[src/rtl/or_cell_tester.sv]
// ---------------------------------------------------------------------------
// or_cell_tester
//
// Exhaustively exercises an external two-input OR cell. Drives the four
// input vectors (a,b) = 00, 01, 10, 11 in order. Holds each vector for
// SETTLE_CYCLES cycles, then samples the cell output on the next cycle.
// Records which vectors mismatched and reports a pass/fail summary.
//
// Parameters
//   SETTLE_CYCLES : cycles a vector is held before it is sampled (1..255)
//
// Ports
//   clk       in   clock, rising-edge
//   rst_n     in   asynchronous active-low reset
//   start     in   request a run (only honoured in IDLE)
//   abort     in   cancel a run in progress (SETTLE/SAMPLE)
//   dut_a     out  OR cell input A
//   dut_b     out  OR cell input B
//   dut_c     in   OR cell output C
//   busy      out  high whenever not IDLE
//   done      out  one-cycle pulse at the end of a completed run
//   pass      out  last completed run had no mismatches
//   err_vec   out  bit k set when vector k mismatched
//   err_count out  number of mismatching vectors (0..4)
// ---------------------------------------------------------------------------
module or_cell_tester #(
    parameter int SETTLE_CYCLES = 3
) (
    input  logic       clk,
    input  logic       rst_n,
    input  logic       start,
    input  logic       abort,
    output logic       dut_a,
    output logic       dut_b,
    input  logic       dut_c,
    output logic       busy,
    output logic       done,
    output logic       pass,
    output logic [3:0] err_vec,
    output logic [2:0] err_count
);

    localparam logic [1:0] IDLE   = 2'd0;
    localparam logic [1:0] SETTLE = 2'd1;
    localparam logic [1:0] SAMPLE = 2'd2;
    localparam logic [1:0] DONE   = 2'd3;

    // The counter counts down to zero, so loading N-1 gives N SETTLE cycles.
    localparam logic [7:0] SETTLE_LOAD = 8'(SETTLE_CYCLES - 1);

    logic [1:0] state;
    logic [7:0] settle_cnt;
    logic [1:0] vec_idx;
    logic       mismatch;

    // The vector under test is still driven during SAMPLE, so the expected
    // value comes straight from the registered cell inputs.
    assign mismatch = (dut_c != (dut_a | dut_b));

    function automatic logic [2:0] sat_inc(input logic [2:0] v);
        return (v >= 3'd4) ? 3'd4 : v + 3'd1;
    endfunction

    always_ff @(posedge clk or negedge rst_n) begin
        if (!rst_n) begin
            state      <= IDLE;
            settle_cnt <= '0;
            vec_idx    <= '0;
            dut_a      <= 1'b0;
            dut_b      <= 1'b0;
            busy       <= 1'b0;
            done       <= 1'b0;
            pass       <= 1'b0;
            err_vec    <= '0;
            err_count  <= '0;
        end else begin
            case (state)
                IDLE: begin
                    done <= 1'b0;
                    if (start) begin
                        err_vec    <= '0;
                        err_count  <= '0;
                        pass       <= 1'b0;
                        vec_idx    <= 2'd0;
                        dut_a      <= 1'b0;
                        dut_b      <= 1'b0;
                        settle_cnt <= SETTLE_LOAD;
                        busy       <= 1'b1;
                        state      <= SETTLE;
                    end
                end

                SETTLE: begin
                    if (abort) begin
                        dut_a <= 1'b0;
                        dut_b <= 1'b0;
                        busy  <= 1'b0;
                        state <= IDLE;
                    end else if (settle_cnt == 8'd0) begin
                        state <= SAMPLE;
                    end else begin
                        settle_cnt <= settle_cnt - 8'd1;
                    end
                end

                SAMPLE: begin
                    // Abort wins: the pending comparison is simply dropped.
                    if (abort) begin
                        dut_a <= 1'b0;
                        dut_b <= 1'b0;
                        busy  <= 1'b0;
                        state <= IDLE;
                    end else begin
                        if (mismatch) begin
                            err_vec[vec_idx] <= 1'b1;
                            err_count        <= sat_inc(err_count);
                        end
                        if (vec_idx != 2'd3) begin
                            vec_idx        <= vec_idx + 2'd1;
                            {dut_a, dut_b} <= vec_idx + 2'd1;
                            settle_cnt     <= SETTLE_LOAD;
                            state          <= SETTLE;
                        end else begin
                            // Fold in the final comparison so pass is valid
                            // in the same cycle as the done pulse.
                            pass  <= (err_vec == 4'b0000) && !mismatch;
                            done  <= 1'b1;
                            state <= DONE;
                        end
                    end
                end

                DONE: begin
                    done  <= 1'b0;
                    dut_a <= 1'b0;
                    dut_b <= 1'b0;
                    busy  <= 1'b0;
                    state <= IDLE;
                end

                default: begin
                    state <= IDLE;
                    busy  <= 1'b0;
                    done  <= 1'b0;
                end
            endcase
        end
    end

endmodule
[config.mk]
export PLATFORM = asap7
export DESIGN_NAME = or_cell_tester
export DESIGN_NICKNAME = d
export VERILOG_FILES = /design/src/rtl/or_cell_tester.sv
export SDC_FILE = /design/constraint.sdc
export NUM_CORES = 1
export LEC_CHECK = 0
export BUFFER_PORTS_ARGS = -buffer_cell BUFx2_ASAP7_75t_R
export CORE_ASPECT_RATIO = 1.5
export CORE_UTILIZATION = 45
export CORNER = TC
export CTS_CLUSTER_DIAMETER = 8
export DETAILED_ROUTE_END_ITERATION = 10
export PLACE_DENSITY = 0.69
export SETUP_SLACK_MARGIN = 2.0
export SLEW_MARGIN = 5
export SYNTH_ARGS = -nofsm -noshare
export SYNTH_HDL_FRONTEND = slang
export SYNTH_SLANG_ARGS = --single-unit
[constraint.sdc]
# times in ps, capacitances in fF
create_clock -name clk -period 590 [get_ports clk]
set_clock_uncertainty 5 [all_clocks]
set_input_delay 59 -clock clk [delete_from_list [all_inputs] [get_ports clk]]
set_output_delay 59 -clock clk [all_outputs]
set_load 0.5 [all_outputs]
==> results of run 1 <==
[cells in the final DEF, fill, tap and decap left out, drive strengths merged]
master     instances
NAND2              7
NOR2               3
NOR3               1
AOI22              1
AND4               7
AND2               5
AO221              2
AND5               2
OA31               3
OR4                5
INV               23
OR5                4
DFFASRHQN         24
AND3               6
XNOR2              1
XOR2               1
MAJ                1
OAI21              3
OR2                3
TIEHI             24
AO33               1
OA21               3
AO32               5
AOI21              7
AO21               9
OR3                2
BUF               19
OA211              4
OA33               1
AO211              1
[worst max-delay path by stage]
stage	from	endpoint	slack, ps	cells past startpoint
finish	state[0]	settle_cnt[3]	304	4
global route	state[0]	settle_cnt[3]	293	4
CTS	state[0]	settle_cnt[3]	305	4
detailed placement	state[0]	settle_cnt[3]	306	4
global placement	state[0]	settle_cnt[3]	312	4
floorplan	settle_cnt[2]	settle_cnt[1]	343	4
[cells by family (layout without fill, tap and decap cells)]
family                     after synthesis  in the layout
DFF                                     24             24
AOI/OAI and AO/OA                       40             40
and+or+nand+nor                         45             45
xor gates and xnor gates                 2              2
buffers and inverters                   31             42
adders and majority gates                1              1
other                                    1             24
[flip-flops by register name, indices dropped and copies added (netlist names), 2 cells and up]
| register | flops |
|---|---|
| err_count | 3 |
| settle_cnt | 8 |
| err_vec | 4 |
| vec_idx | 2 |
| state | 2 |
[cells in the mapped netlist]
master	count	area, µm²
AND2x2_ASAP7_75t_R	4	0.350
AND2x4_ASAP7_75t_R	1	0.146
AND3x1_ASAP7_75t_R	6	0.525
AND4x1_ASAP7_75t_R	5	0.510
AND4x2_ASAP7_75t_R	2	0.233
AND5x1_ASAP7_75t_R	2	0.233
AO211x2_ASAP7_75t_R	1	0.233
AO21x1_ASAP7_75t_R	8	0.700
AO21x2_ASAP7_75t_R	1	0.102
AO221x1_ASAP7_75t_R	2	0.292
AO32x1_ASAP7_75t_R	4	0.467
AO32x2_ASAP7_75t_R	1	0.131
AO33x2_ASAP7_75t_R	1	0.146
AOI21x1_ASAP7_75t_R	7	0.816
AOI22x1_ASAP7_75t_R	1	0.146
BUFx2_ASAP7_75t_R	4	0.292
BUFx3_ASAP7_75t_R	1	0.0875
BUFx6f_ASAP7_75t_R	3	0.437
DFFASRHQNx1_ASAP7_75t_R	24	9.10
INVx1_ASAP7_75t_R	22	0.962
INVx2_ASAP7_75t_R	1	0.0583
MAJx2_ASAP7_75t_R	1	0.131
NAND2x1_ASAP7_75t_R	6	0.525
NAND2x2_ASAP7_75t_R	1	0.146
NOR2x1_ASAP7_75t_R	3	0.262
NOR3x1_ASAP7_75t_R	1	0.160
OA211x2_ASAP7_75t_R	4	0.467
OA21x2_ASAP7_75t_R	3	0.306
OA31x2_ASAP7_75t_R	3	0.656
OA33x2_ASAP7_75t_R	1	0.146
OAI21x1_ASAP7_75t_R	3	0.350
OR2x2_ASAP7_75t_R	3	0.262
OR3x1_ASAP7_75t_R	2	0.175
OR4x1_ASAP7_75t_R	5	0.510
OR5x1_ASAP7_75t_R	4	0.467
TIEHIx1_ASAP7_75t_R	1	0.0437
XNOR2x2_ASAP7_75t_R	1	0.160
XOR2x2_ASAP7_75t_R	1	0.160
[power breakdown]
| part | switching, mW | internal (mW) | leakage [nW] | total (mW) |
|---|---|---|---|---|
| Sequential | 0.0196 | 0.0535 | 3.65 | 0.0732 |
| Clock | 0.0139 | 0.00535 | 0.205 | 0.0193 |
| Combinational | 0.0476 | 0.0450 | 11.5 | 0.0927 |
[critical path, stage by stage, from the launching register on]
cell and delay [ps]:
DFFASRHQNx1_ASAP7_75t_R 113, INVx1_ASAP7_75t_R 39, AND2x2_ASAP7_75t_R 36, AO32x2_ASAP7_75t_R 46, AO33x2_ASAP7_75t_R 46
[stage by stage]
step | total power [mW] | std cells | instance area, µm²
2_1_floorplan | 0.156 | 167 | 21.9
3_3_place_gp | 0.165 | 235 | 24.0
3_5_place_dp | 0.167 | 235 | 24.0
4_1_cts | 0.186 | 238 | 24.2
5_1_grt | 0.193 | 238 | 24.2
6_report | 0.185 | 238 | 24.2
[per-layer routing]
metal | wire (µm) | track usage
M2 | 131 | 0.129
M3 | 236 | 0.150
M4 | 25 | 0.00940
M5 | 9 | 0.0165
M6 | 0 | 0
M7 | 0 | 0
[cell type report]
class	count	area share
multi-input combinational	88	0.409
sequential	24	0.376
tap	60	0.0722
timing repair buffer	16	0.0482
tie	24	0.0433
inverter	23	0.0421
clock buffer	3	0.00903
==> PnR_summary.wiki, run 1 <==
{| class="wikitable"
! Metric !! Value
|-
| Mean area per synthesized cell || around 0.15 µm²
|-
| Synth Cell Area || about 21 µm²
|-
| Drc violations || 0
|-
| Maxcap violations || 0
|-
| Fraction of final layout cells sized beyond drive strength 1 || 0.275
|-
| Cell depth of the worst flop-to-flop path || 4
|-
| Clk buf depth || 2
|-
| Multi-input combinational cell area || 9.91 µm²
|-
| Number of flip-flops and latches in the synthesized netlist || 24
|-
| Fill cell count || 222
|-
| Cell area power density || roughly 7600 mW/mm²
|-
| Min Clock Period, post-route || 286 ps
|-
| Biggest fanout along the worst timing path || 14
|-
| Portion of the clock cycle consumed by the worst path in the final layout || 0.485
|-
| Category of the worst setup path capture point || flop
|-
| Clock network latency to the later pin of the worst-skew pair || about 50 ps
|-
| Vias in the first global route || 1398
|-
| Routed wire length per instance || 1.68 µm
|-
| Standard cell core area || about 45 µm²
|-
| Maximum number of pins on one net before global-route repair || 25
|-
| Total leakage power || between 15 and 20 nW
|-
| Launch instance of the worst register-to-register path || state[0]
|-
| Final wirelength || about 400 µm
|-
| Max Clk Rate || about 3.5 GHz
|-
| Router iterations before antenna repair || 3
|-
| Synthesized netlist cell count || between 100 and 150
|-
| Root buffer cell || BUFx2_ASAP7_75t_R
|-
| Number of endpoints with negative hold slack in the final report || 0
|-
| Width of the die || around 7.6 µm
|-
| All-layer global routing usage || 0.0639
|-
| CTS H-tree depth || 1
|-
| Overflow after GRT || 0
|-
| Complex-gate fraction of the synthesized area || 0.237
|-
| Net count of the finished layout || roughly 190
|-
| Slew HR || 0.636
|-
| Post-layout util || 0.543
|-
| Post-synthesis to final-layout area growth || 15.9%
|-
| Initial core utilization || 0.468
|-
| Unrepaired setup endpoints after global routing || no
|-
| Count of cells resized by post-cts repair || 0
|-
| Run status || finished clean
|-
| I/O Buffers || 16
|-
| Startpoint class of the critical path || flop
|-
| IO Pins || 17
|-
| Worst Path Class, Setup || flop to flop
|-
| Gp weighted congestion || roughly 0.5
|-
| Register clock-pin slew on the reported worst setup and hold paths || roughly 40 ps
|-
| Number of antenna diodes || 0
|-
| Combinational family with the most area after synthesis || compound AO/OA/AOI/OAI gates
|-
| Setup repair bufs after CTS || 0
|-
| Adder-cell share of the synthesized area || 0.00628
|-
| Parity-gate share of the synthesized area counting xor and xnor cells || 0.0154
|-
| Routed Antenna Nets || 0
|-
| Worst hold margin || between 10 and 15 ps
|-
| Clk sink count || 24
|-
| Setup WS post-layout || ~300 ps
|-
| Height of the die || approximately 10 µm
|-
| Die outline area || a little under 80 µm²
|-
| Worst Path Required || roughly 640 ps
|-
| Total number of placement rows || 30
|-
| Register area || 9.10 µm²
|-
| Number of distinct library cell variants in the gate-level netlist after synthesis || 38
|-
| Total clock buffers created by CTS || 3
|-
| Data arrival time of the critical path || between 300 and 400 ps
|-
| RR Endpoint || settle_cnt[3]
|-
| Total number of vias || approximately 1500
|-
| Share of synthesized area occupied by flip-flops and latches || 0.435
|-
| Violation count after the first detailed-route iteration || 57
|-
| Basic-gate share of the synthesized area counting and, or, nand and nor cells || 0.216
|-
| Final HPWL from detailed placement || approximately 310 µm
|-
| Number of buffers added to fix hold violations after cts || 0
|-
| Fin Setup TNS || 0 ps
|-
| Number of pins exceeding their max-slew limit in the final report || 0
|-
| TritonCTS clock tree || done
|-
| Class of the most critical hold timing path || input port to async pin
|-
| Minimum setup slack among reg-to-reg paths || roughly 300 ps
|-
| Pre-CTS setup slack || about 300 ps
|-
| Slew of the pin with the lowest slew margin || 116 ps
|-
| Vias per Instance || 6.39
|-
| First-pass GRT wire length || 660 µm
|-
| Peak VDD IR || between 0.003 and 0.004 V
|-
| Final number of setup-violating endpoints || 0
|-
| Synth warn || 1
|}
Power figures use the tool's default switching activity.
==> run 2: changes to the inputs <==
==> constraint.sdc (replaced) <==
# times in ps, capacitances in fF
create_clock -name clk -period 270 [get_ports clk]
set_clock_uncertainty 5 [all_clocks]
set_input_delay 27 -clock clk [delete_from_list [all_inputs] [get_ports clk]]
set_output_delay 27 -clock clk [all_outputs]
set_load 0.5 [all_outputs]
==> PnR_summary.wiki, run 2 (synthesized netlist as in run 1, its figures left out) <==
{| class="wikitable"
! Metric !! Value
|-
| Run status || finished clean
|-
| Unrepaired setup endpoints after global routing || no
|-
| Slowest stage cell on the critical path || DFFASRHQNx1_ASAP7_75t_R
|-
| Vias in the first global route || 1479 (+5.8%)
|-
| Total leakage power || 16.8 nW (+8.9%)
|-
| Height of the die || 10.3 µm (unchanged)
|-
| Clock network latency to the later pin of the worst-skew pair || 50 ps (+2 ps)
|-
| Slew HR || 0.665 (+0.0281)
|-
| Fin Setup TNS || 0 ps (unchanged)
|-
| CP Cell Sequence || AND4x2 > AND5x1 > OR4x1 > OA211x2
|-
| Slew of the pin with the lowest slew margin || 107 ps (-9.00 ps)
|-
| Total clock buffers created by CTS || 3 (unchanged)
|-
| Peak VDD IR || 0.00734 V (+130%)
|-
| Largest register FFs || 8 (unchanged)
|-
| TritonCTS clock tree || done
|-
| Standard cell core area || 44.6 µm² (unchanged)
|-
| Final number of setup-violating endpoints || 0 (unchanged)
|-
| Overflow after GRT || 0 (unchanged)
|-
| Cell area power density || 16900 mW/mm² (+120%)
|-
| Share of total power consumed by net switching || 0.432 (-0.00700)
|-
| Routed Antenna Nets || 0 (unchanged)
|-
| Slowest stage delay, CP || 76 ps (-38 ps)
|-
| RR Endpoint || settle_cnt[1]
|-
| Gp weighted congestion || 0.483 (-0.64%)
|-
| Fraction of final layout cells sized beyond drive strength 1 || 0.317 (+0.0422)
|-
| Clk buf depth || 2 (unchanged)
|-
| M2 usage in global routing || 0.113 (-0.0160)
|-
| Total power || 0.425 mW (+130%)
|-
| Worst Path Required || 305 ps (-331 ps)
|-
| Maxcap violations || 0 (unchanged)
|-
| Number of pins exceeding their max-slew limit in the final report || 0 (unchanged)
|-
| Final wirelength || 398 µm (-0.75%)
|-
| CTS H-tree depth || 1 (unchanged)
|-
| Largest registers || settle_cnt x8, err_vec x4, err_count x3
|-
| I/O Buffers || 16 (unchanged)
|-
| Cell depth of the worst flop-to-flop path || 4 (unchanged)
|-
| GR Layer Usage M3 || 0.161 (+0.0111)
|-
| Seq pwr share || 0.332 (-0.063)
|-
| GR Layer Usage M4 || 0.00940 (unchanged)
|-
| Maximum number of pins on one net before global-route repair || 25 (unchanged)
|-
| Drc violations || 0 (unchanged)
|-
| Post-synthesis to final-layout area growth || 20.2%
|-
| Number of antenna diodes || 0 (unchanged)
|-
| Category of the worst setup path capture point || flop
|-
| Clk sink count || 24 (unchanged)
|-
| # placed instances || 242 (+3.0%)
|-
| Post-layout util || 0.563 (+0.0203)
|-
| Register with the highest flop count || settle_cnt
|-
| Sum of buffers and inverters on the critical path || 0 (-1)
|-
| Min Clock Period, post-route || 256 ps (-29.7 ps)
|-
| Class of the most critical hold timing path || input port to async pin
|-
| Net count of the finished layout || 195 (+5.4%)
|-
| Biggest fanout along the worst timing path || 8 (-6)
|-
| Clock share of power || 0.110 (+0.006)
|-
| Portion of the clock cycle consumed by the worst path in the final layout || 0.950 (+0.465)
|-
| IO Pins || 17 (unchanged)
|-
| Post-layout instance count excluding filler cells || 249 (+4.6%)
|-
| Count of cells resized by post-cts repair || 0 (unchanged)
|-
| Router iterations before antenna repair || 3 (unchanged)
|-
| Root buffer cell || BUFx2_ASAP7_75t_R
|-
| Vias per Instance || 6.18 (-3.3%)
|-
| Initial core utilization || 0.468 (unchanged)
|-
| Most frequent cells in the layout || DFFASRHQNx1_ASAP7_75t_R, TIEHIx1_ASAP7_75t_R, INVx1_ASAP7_75t_R, BUFx2_ASAP7_75t_R, AO21x1_ASAP7_75t_R
|-
| Register clock-pin slew on the reported worst setup and hold paths || 43 ps (+3 ps)
|-
| All-layer global routing usage || 0.0636 (-0.000321)
|-
| Max Clk Rate || 3.90 GHz (+12%)
|-
| Routed wire length per instance || 1.60 µm (-5.1%)
|-
| Violation count after the first detailed-route iteration || 32 (-44%)
|-
| Number of endpoints with negative hold slack in the final report || 0 (unchanged)
|-
| Final HPWL from detailed placement || 320 µm (+3.0%)
|-
| Kind of cell adding the most delay to the critical path || simple AND/OR/NAND/NOR gates
|-
| Die outline area || 78.2 µm² (unchanged)
|-
| Total number of placement rows || 30 (unchanged)
|-
| Minimum setup slack among reg-to-reg paths || 14 ps (-290 ps)
|-
| Worst Path Class, Setup || flop to flop
|-
| Width of the die || 7.56 µm (unchanged)
|-
| Total number of vias || 1538 (+1.1%)
|-
| Internal Power || 0.242 mW (+130%)
|-
| Net Switching || 0.183 mW (+130%)
|-
| Startpoint class of the critical path || flop
|-
| Combinational Power Share || 0.558 (+0.057)
|-
| Data arrival time of the critical path || 292 ps (-40 ps)
|-
| Stages on the worst setup path || 4 (unchanged)
|-
| Launch instance of the worst register-to-register path || settle_cnt[1]
|-
| First-pass GRT wire length || 657 µm (-0.45%)
|-
| Layer with the highest usage after global routing || M3
|}
-- run 2: worst max-delay path by stage --
stage                  startpoint             to  slack (ps)
floorplan           settle_cnt[2]  settle_cnt[1]          23
global placement    settle_cnt[1]  settle_cnt[1]          23
detailed placement       state[1]   err_count[1]          19
CTS                      state[1]   err_count[1]          15
global route             state[1]   err_count[1]           8
finish              settle_cnt[1]  settle_cnt[1]          14
-- run 2: timing repair --
| action | 4_1_cts | 5_1_grt |
|---|---|---|
| endpoints found under the hold margin | 25 | 0 |
| hold buffers | 3 | 0 |
| setup buffers | 0 | 0 |
-- run 2: power by group through the flow --
stage	Sequential, mW	Combinational, mW	Clock [mW]
floorplan	0.143	0.199	0
global placement	0.143	0.233	0
detailed placement	0.145	0.235	0
CTS	0.141	0.237	0.0473
global route	0.143	0.248	0.0498
finish	0.141	0.237	0.0465
-- run 2: area by class of cell --
type	instances	area (µm²)
Clock buffer	3	0.219
Clock inverter	1	0.0729
Fill cell	231	19.5
Inverter	23	1.02
Multi-Input combinational cell	88	9.91
Sequential cell	24	9.10
Tap cell	60	1.75
Tie cell	24	1.05
Timing Repair Buffer	26	2.00
-- run 2: through the flow --
stage	setup WS [ps]	cell area [µm²]	hold slack, ps
3_5_place_dp	18.8	24.6	42.3
2_1_floorplan	22.8	21.9	0.837
6_report	13.6	25.1	9.30
4_1_cts	15.1	25.1	10.4
3_3_place_gp	23.0	24.6	42.1
5_1_grt	7.53	25.1	11.0
-- run 2: worst register-to-register path, stage by stage, from the launching register on --
cell,delay [ps]
DFFASRHQNx1_ASAP7_75t_R,76
AND4x2_ASAP7_75t_R,57
AND5x1_ASAP7_75t_R,59
OR4x1_ASAP7_75t_R,24
OA211x2_ASAP7_75t_R,26
-- run 2: per-layer routing --
metal,vias up,wire length (µm)
M3,70,240
M5,0,9
M1,586,-
M4,14,19
M6,0,0
M2,868,128
M7,-,0
==> run 3: changes to the inputs <==
--- a/config.mk
+++ b/config.mk
@@ -12,6 +12,7 @@
 export CTS_CLUSTER_DIAMETER = 8
 export DETAILED_ROUTE_END_ITERATION = 10
 export PLACE_DENSITY = 0.69
+export RECOVER_POWER = 100
 export SETUP_SLACK_MARGIN = 2.0
 export SLEW_MARGIN = 5
 export SYNTH_ARGS = -nofsm -noshare
==> PnR_summary.wiki, run 3 (synthesized netlist as in run 1, its figures left out) <==
{| class="wikitable"
! Metric !! Value
|-
| Maximum number of pins on one net before global-route repair || 25 (unchanged)
|-
| Violation count after the first detailed-route iteration || 32 (unchanged)
|-
| Width of the die || 7.56 µm (unchanged)
|-
| Portion of the clock cycle consumed by the worst path in the final layout || 0.961 (+0.0114)
|-
| Vias per Instance || 6.18 (about the same)
|-
| Final number of setup-violating endpoints || 0 (unchanged)
|-
| Routed wire length per instance || 1.60 µm (unchanged)
|-
| Clk sink count || 24 (unchanged)
|-
| Total clock buffers created by CTS || 3 (unchanged)
|-
| Share of total power consumed by net switching || 0.433 (+0.00125)
|-
| Clock network latency to the later pin of the worst-skew pair || 50 ps (about the same)
|-
| Number of endpoints with negative hold slack in the final report || 0 (unchanged)
|-
| Seq pwr share || 0.333 (about the same)
|-
| Register clock-pin slew on the reported worst setup and hold paths || 43 ps (about the same)
|-
| Router iterations before antenna repair || 3 (unchanged)
|-
| Slew HR || 0.665 (unchanged)
|-
| Final wirelength || 398 µm (unchanged)
|-
| Height of the die || 10.3 µm (unchanged)
|-
| Launch instance of the worst register-to-register path || state[0]
|-
| CTS H-tree depth || 1 (unchanged)
|-
| Root buffer cell || BUFx2_ASAP7_75t_R
|-
| Most frequent cells in the layout || DFFASRHQNx1_ASAP7_75t_R, TIEHIx1_ASAP7_75t_R, BUFx2_ASAP7_75t_R
|-
| Max Clk Rate || 3.85 GHz (-1.2%)
|-
| TritonCTS clock tree || done
|-
| First-pass GRT wire length || 657 µm (unchanged)
|-
| Maxcap violations || 0 (unchanged)
|-
| All-layer global routing usage || 0.0636 (unchanged)
|-
| Total number of placement rows || 30 (unchanged)
|-
| Clk buf depth || 2 (unchanged)
|-
| Biggest fanout along the worst timing path || 12 (+4)
|-
| Internal Power || 0.240 mW (-0.58%)
|-
| Cell depth of the worst flop-to-flop path || 4 (unchanged)
|-
| Endpoint of the most critical setup path || err_vec[1]
|-
| I/O Buffers || 16 (unchanged)
|-
| Largest registers || settle_cnt x8, err_vec x4, err_count x3
|-
| Post-synthesis to final-layout area growth || 20.1%
|-
| Routed Antenna Nets || 0 (unchanged)
|-
| Run status || finished clean
|-
| Slew of the pin with the lowest slew margin || 107 ps (unchanged)
|-
| Number of antenna diodes || 0 (unchanged)
|-
| Clock share of power || 0.110 (about the same)
|-
| Class of the most critical hold timing path || input port to async pin
|-
| RR Endpoint || err_vec[1]
|-
| Initial core utilization || 0.468 (unchanged)
|-
| Peak VDD IR || 0.00734 V (-0.13%)
|-
| Min Clock Period, post-route || 259 ps (+3.08 ps)
|-
| Total leakage power || 16.7 nW (-0.54%)
|-
| Setup repair bufs after CTS || 0 (unchanged)
|-
| Die outline area || 78.2 µm² (unchanged)
|-
| Net Switching || 0.183 mW (about the same)
|-
| Fraction of final layout cells sized beyond drive strength 1 || 0.317 (unchanged)
|-
| Minimum setup slack among reg-to-reg paths || 11 ps (-3 ps)
|-
| Category of the worst setup path capture point || flop
|-
| IO Pins || 17 (unchanged)
|-
| Worst Path Class, Setup || flop to flop
|-
| Overflow after GRT || 0 (unchanged)
|-
| Critical path launch point || state[0]
|-
| Total number of vias || 1539 (+0.065%)
|-
| Fin Setup TNS || 0 ps (unchanged)
|-
| Vias in the first global route || 1479 (unchanged)
|-
| Count of cells resized by post-cts repair || 0 (unchanged)
|-
| Worst Path Required || 296 ps (-9 ps)
|-
| Cell area power density || 16900 mW/mm² (-0.25%)
|-
| Combinational Power Share || 0.557 (about the same)
|-
| Final HPWL from detailed placement || 320 µm (unchanged)
|-
| Drc violations || 0 (unchanged)
|-
| Largest register FFs || 8 (unchanged)
|-
| Gp weighted congestion || 0.483 (unchanged)
|-
| Standard cell core area || 44.6 µm² (unchanged)
|-
| Startpoint class of the critical path || flop
|-
| Net count of the finished layout || 195 (unchanged)
|-
| Number of pins exceeding their max-slew limit in the final report || 0 (unchanged)
|-
| Data arrival time of the critical path || 286 ps (-6 ps)
|-
| Unrepaired setup endpoints after global routing || no
|-
| Register with the highest flop count || settle_cnt
|-
| Worst hold margin || 9.33 ps (+0.0316 ps)
|}
## run 3: cell types whose count changed in the layout (fill, tap and decap cells not counted)
cell	delta
BUFx3_ASAP7_75t_R	-2
BUFx2_ASAP7_75t_R	+2
## run 3: routing by layer
metal  up-vias  wire length (µm)  track usage
M7           -                 0            0
M6           0                 0            0
M5           0                 9       0.0170
M4          14                19      0.00940
M3          70               240        0.161
M2         869               128        0.113
M1         586                 -            -
## run 3: worst max-delay path, cell delays in order (launching register included)
cell                     delay (ps)
DFFASRHQNx1_ASAP7_75t_R          75
BUFx2_ASAP7_75t_R                44
OAI21x1_ASAP7_75t_R              42
OR5x1_ASAP7_75t_R                57
AOI21x1_ASAP7_75t_R              15
## run 3: worst min-delay path by stage
stage,start,end,cells after the start
floorplan,rst_n,busy,0
global placement,rst_n,err_vec[3],1
detailed placement,rst_n,err_vec[3],1
CTS,rst_n,err_vec[3],3
global route,rst_n,err_vec[3],3
finish,rst_n,err_vec[3],3
## run 3: per-stage QoR
stage	cells	setup WS, ps	utilization	total power, mW	instance area (µm²)
2_1_floorplan	167	22.8	-	0.342	21.9
3_3_place_gp	242	23.0	0.552	0.376	24.6
3_5_place_dp	242	18.8	0.552	0.380	24.6
4_1_cts	249	15.1	0.563	0.426	25.1
5_1_grt	249	4.91	0.562	0.440	25.1
6_report	249	10.5	0.562	0.423	25.1
## run 3: cell type report
cell class | instances | area (µm²)
fill | 233 | 19.5
sequential | 24 | 9.10
clock buffer | 3 | 0.219
tap | 60 | 1.75
inverter | 23 | 1.02
multi-input combinational | 88 | 9.91
timing repair buffer | 26 | 1.97
tie | 24 | 1.05
clock inverter | 1 | 0.0729
## run 3: power by group through the flow
stage               Combinational, mW  Clock, mW  Sequential, mW
finish                          0.236     0.0465           0.141
global route                    0.247     0.0498           0.143
CTS                             0.237     0.0473           0.141
detailed placement              0.235          0           0.145
global placement                0.233          0           0.143
floorplan                       0.199          0           0.143
## run 3: timing repair
action | in CTS | in global routing
hold buffers | 3 | 0
endpoints found under the hold margin | 25 | 0
endpoints found under the setup margin | 0 | 0
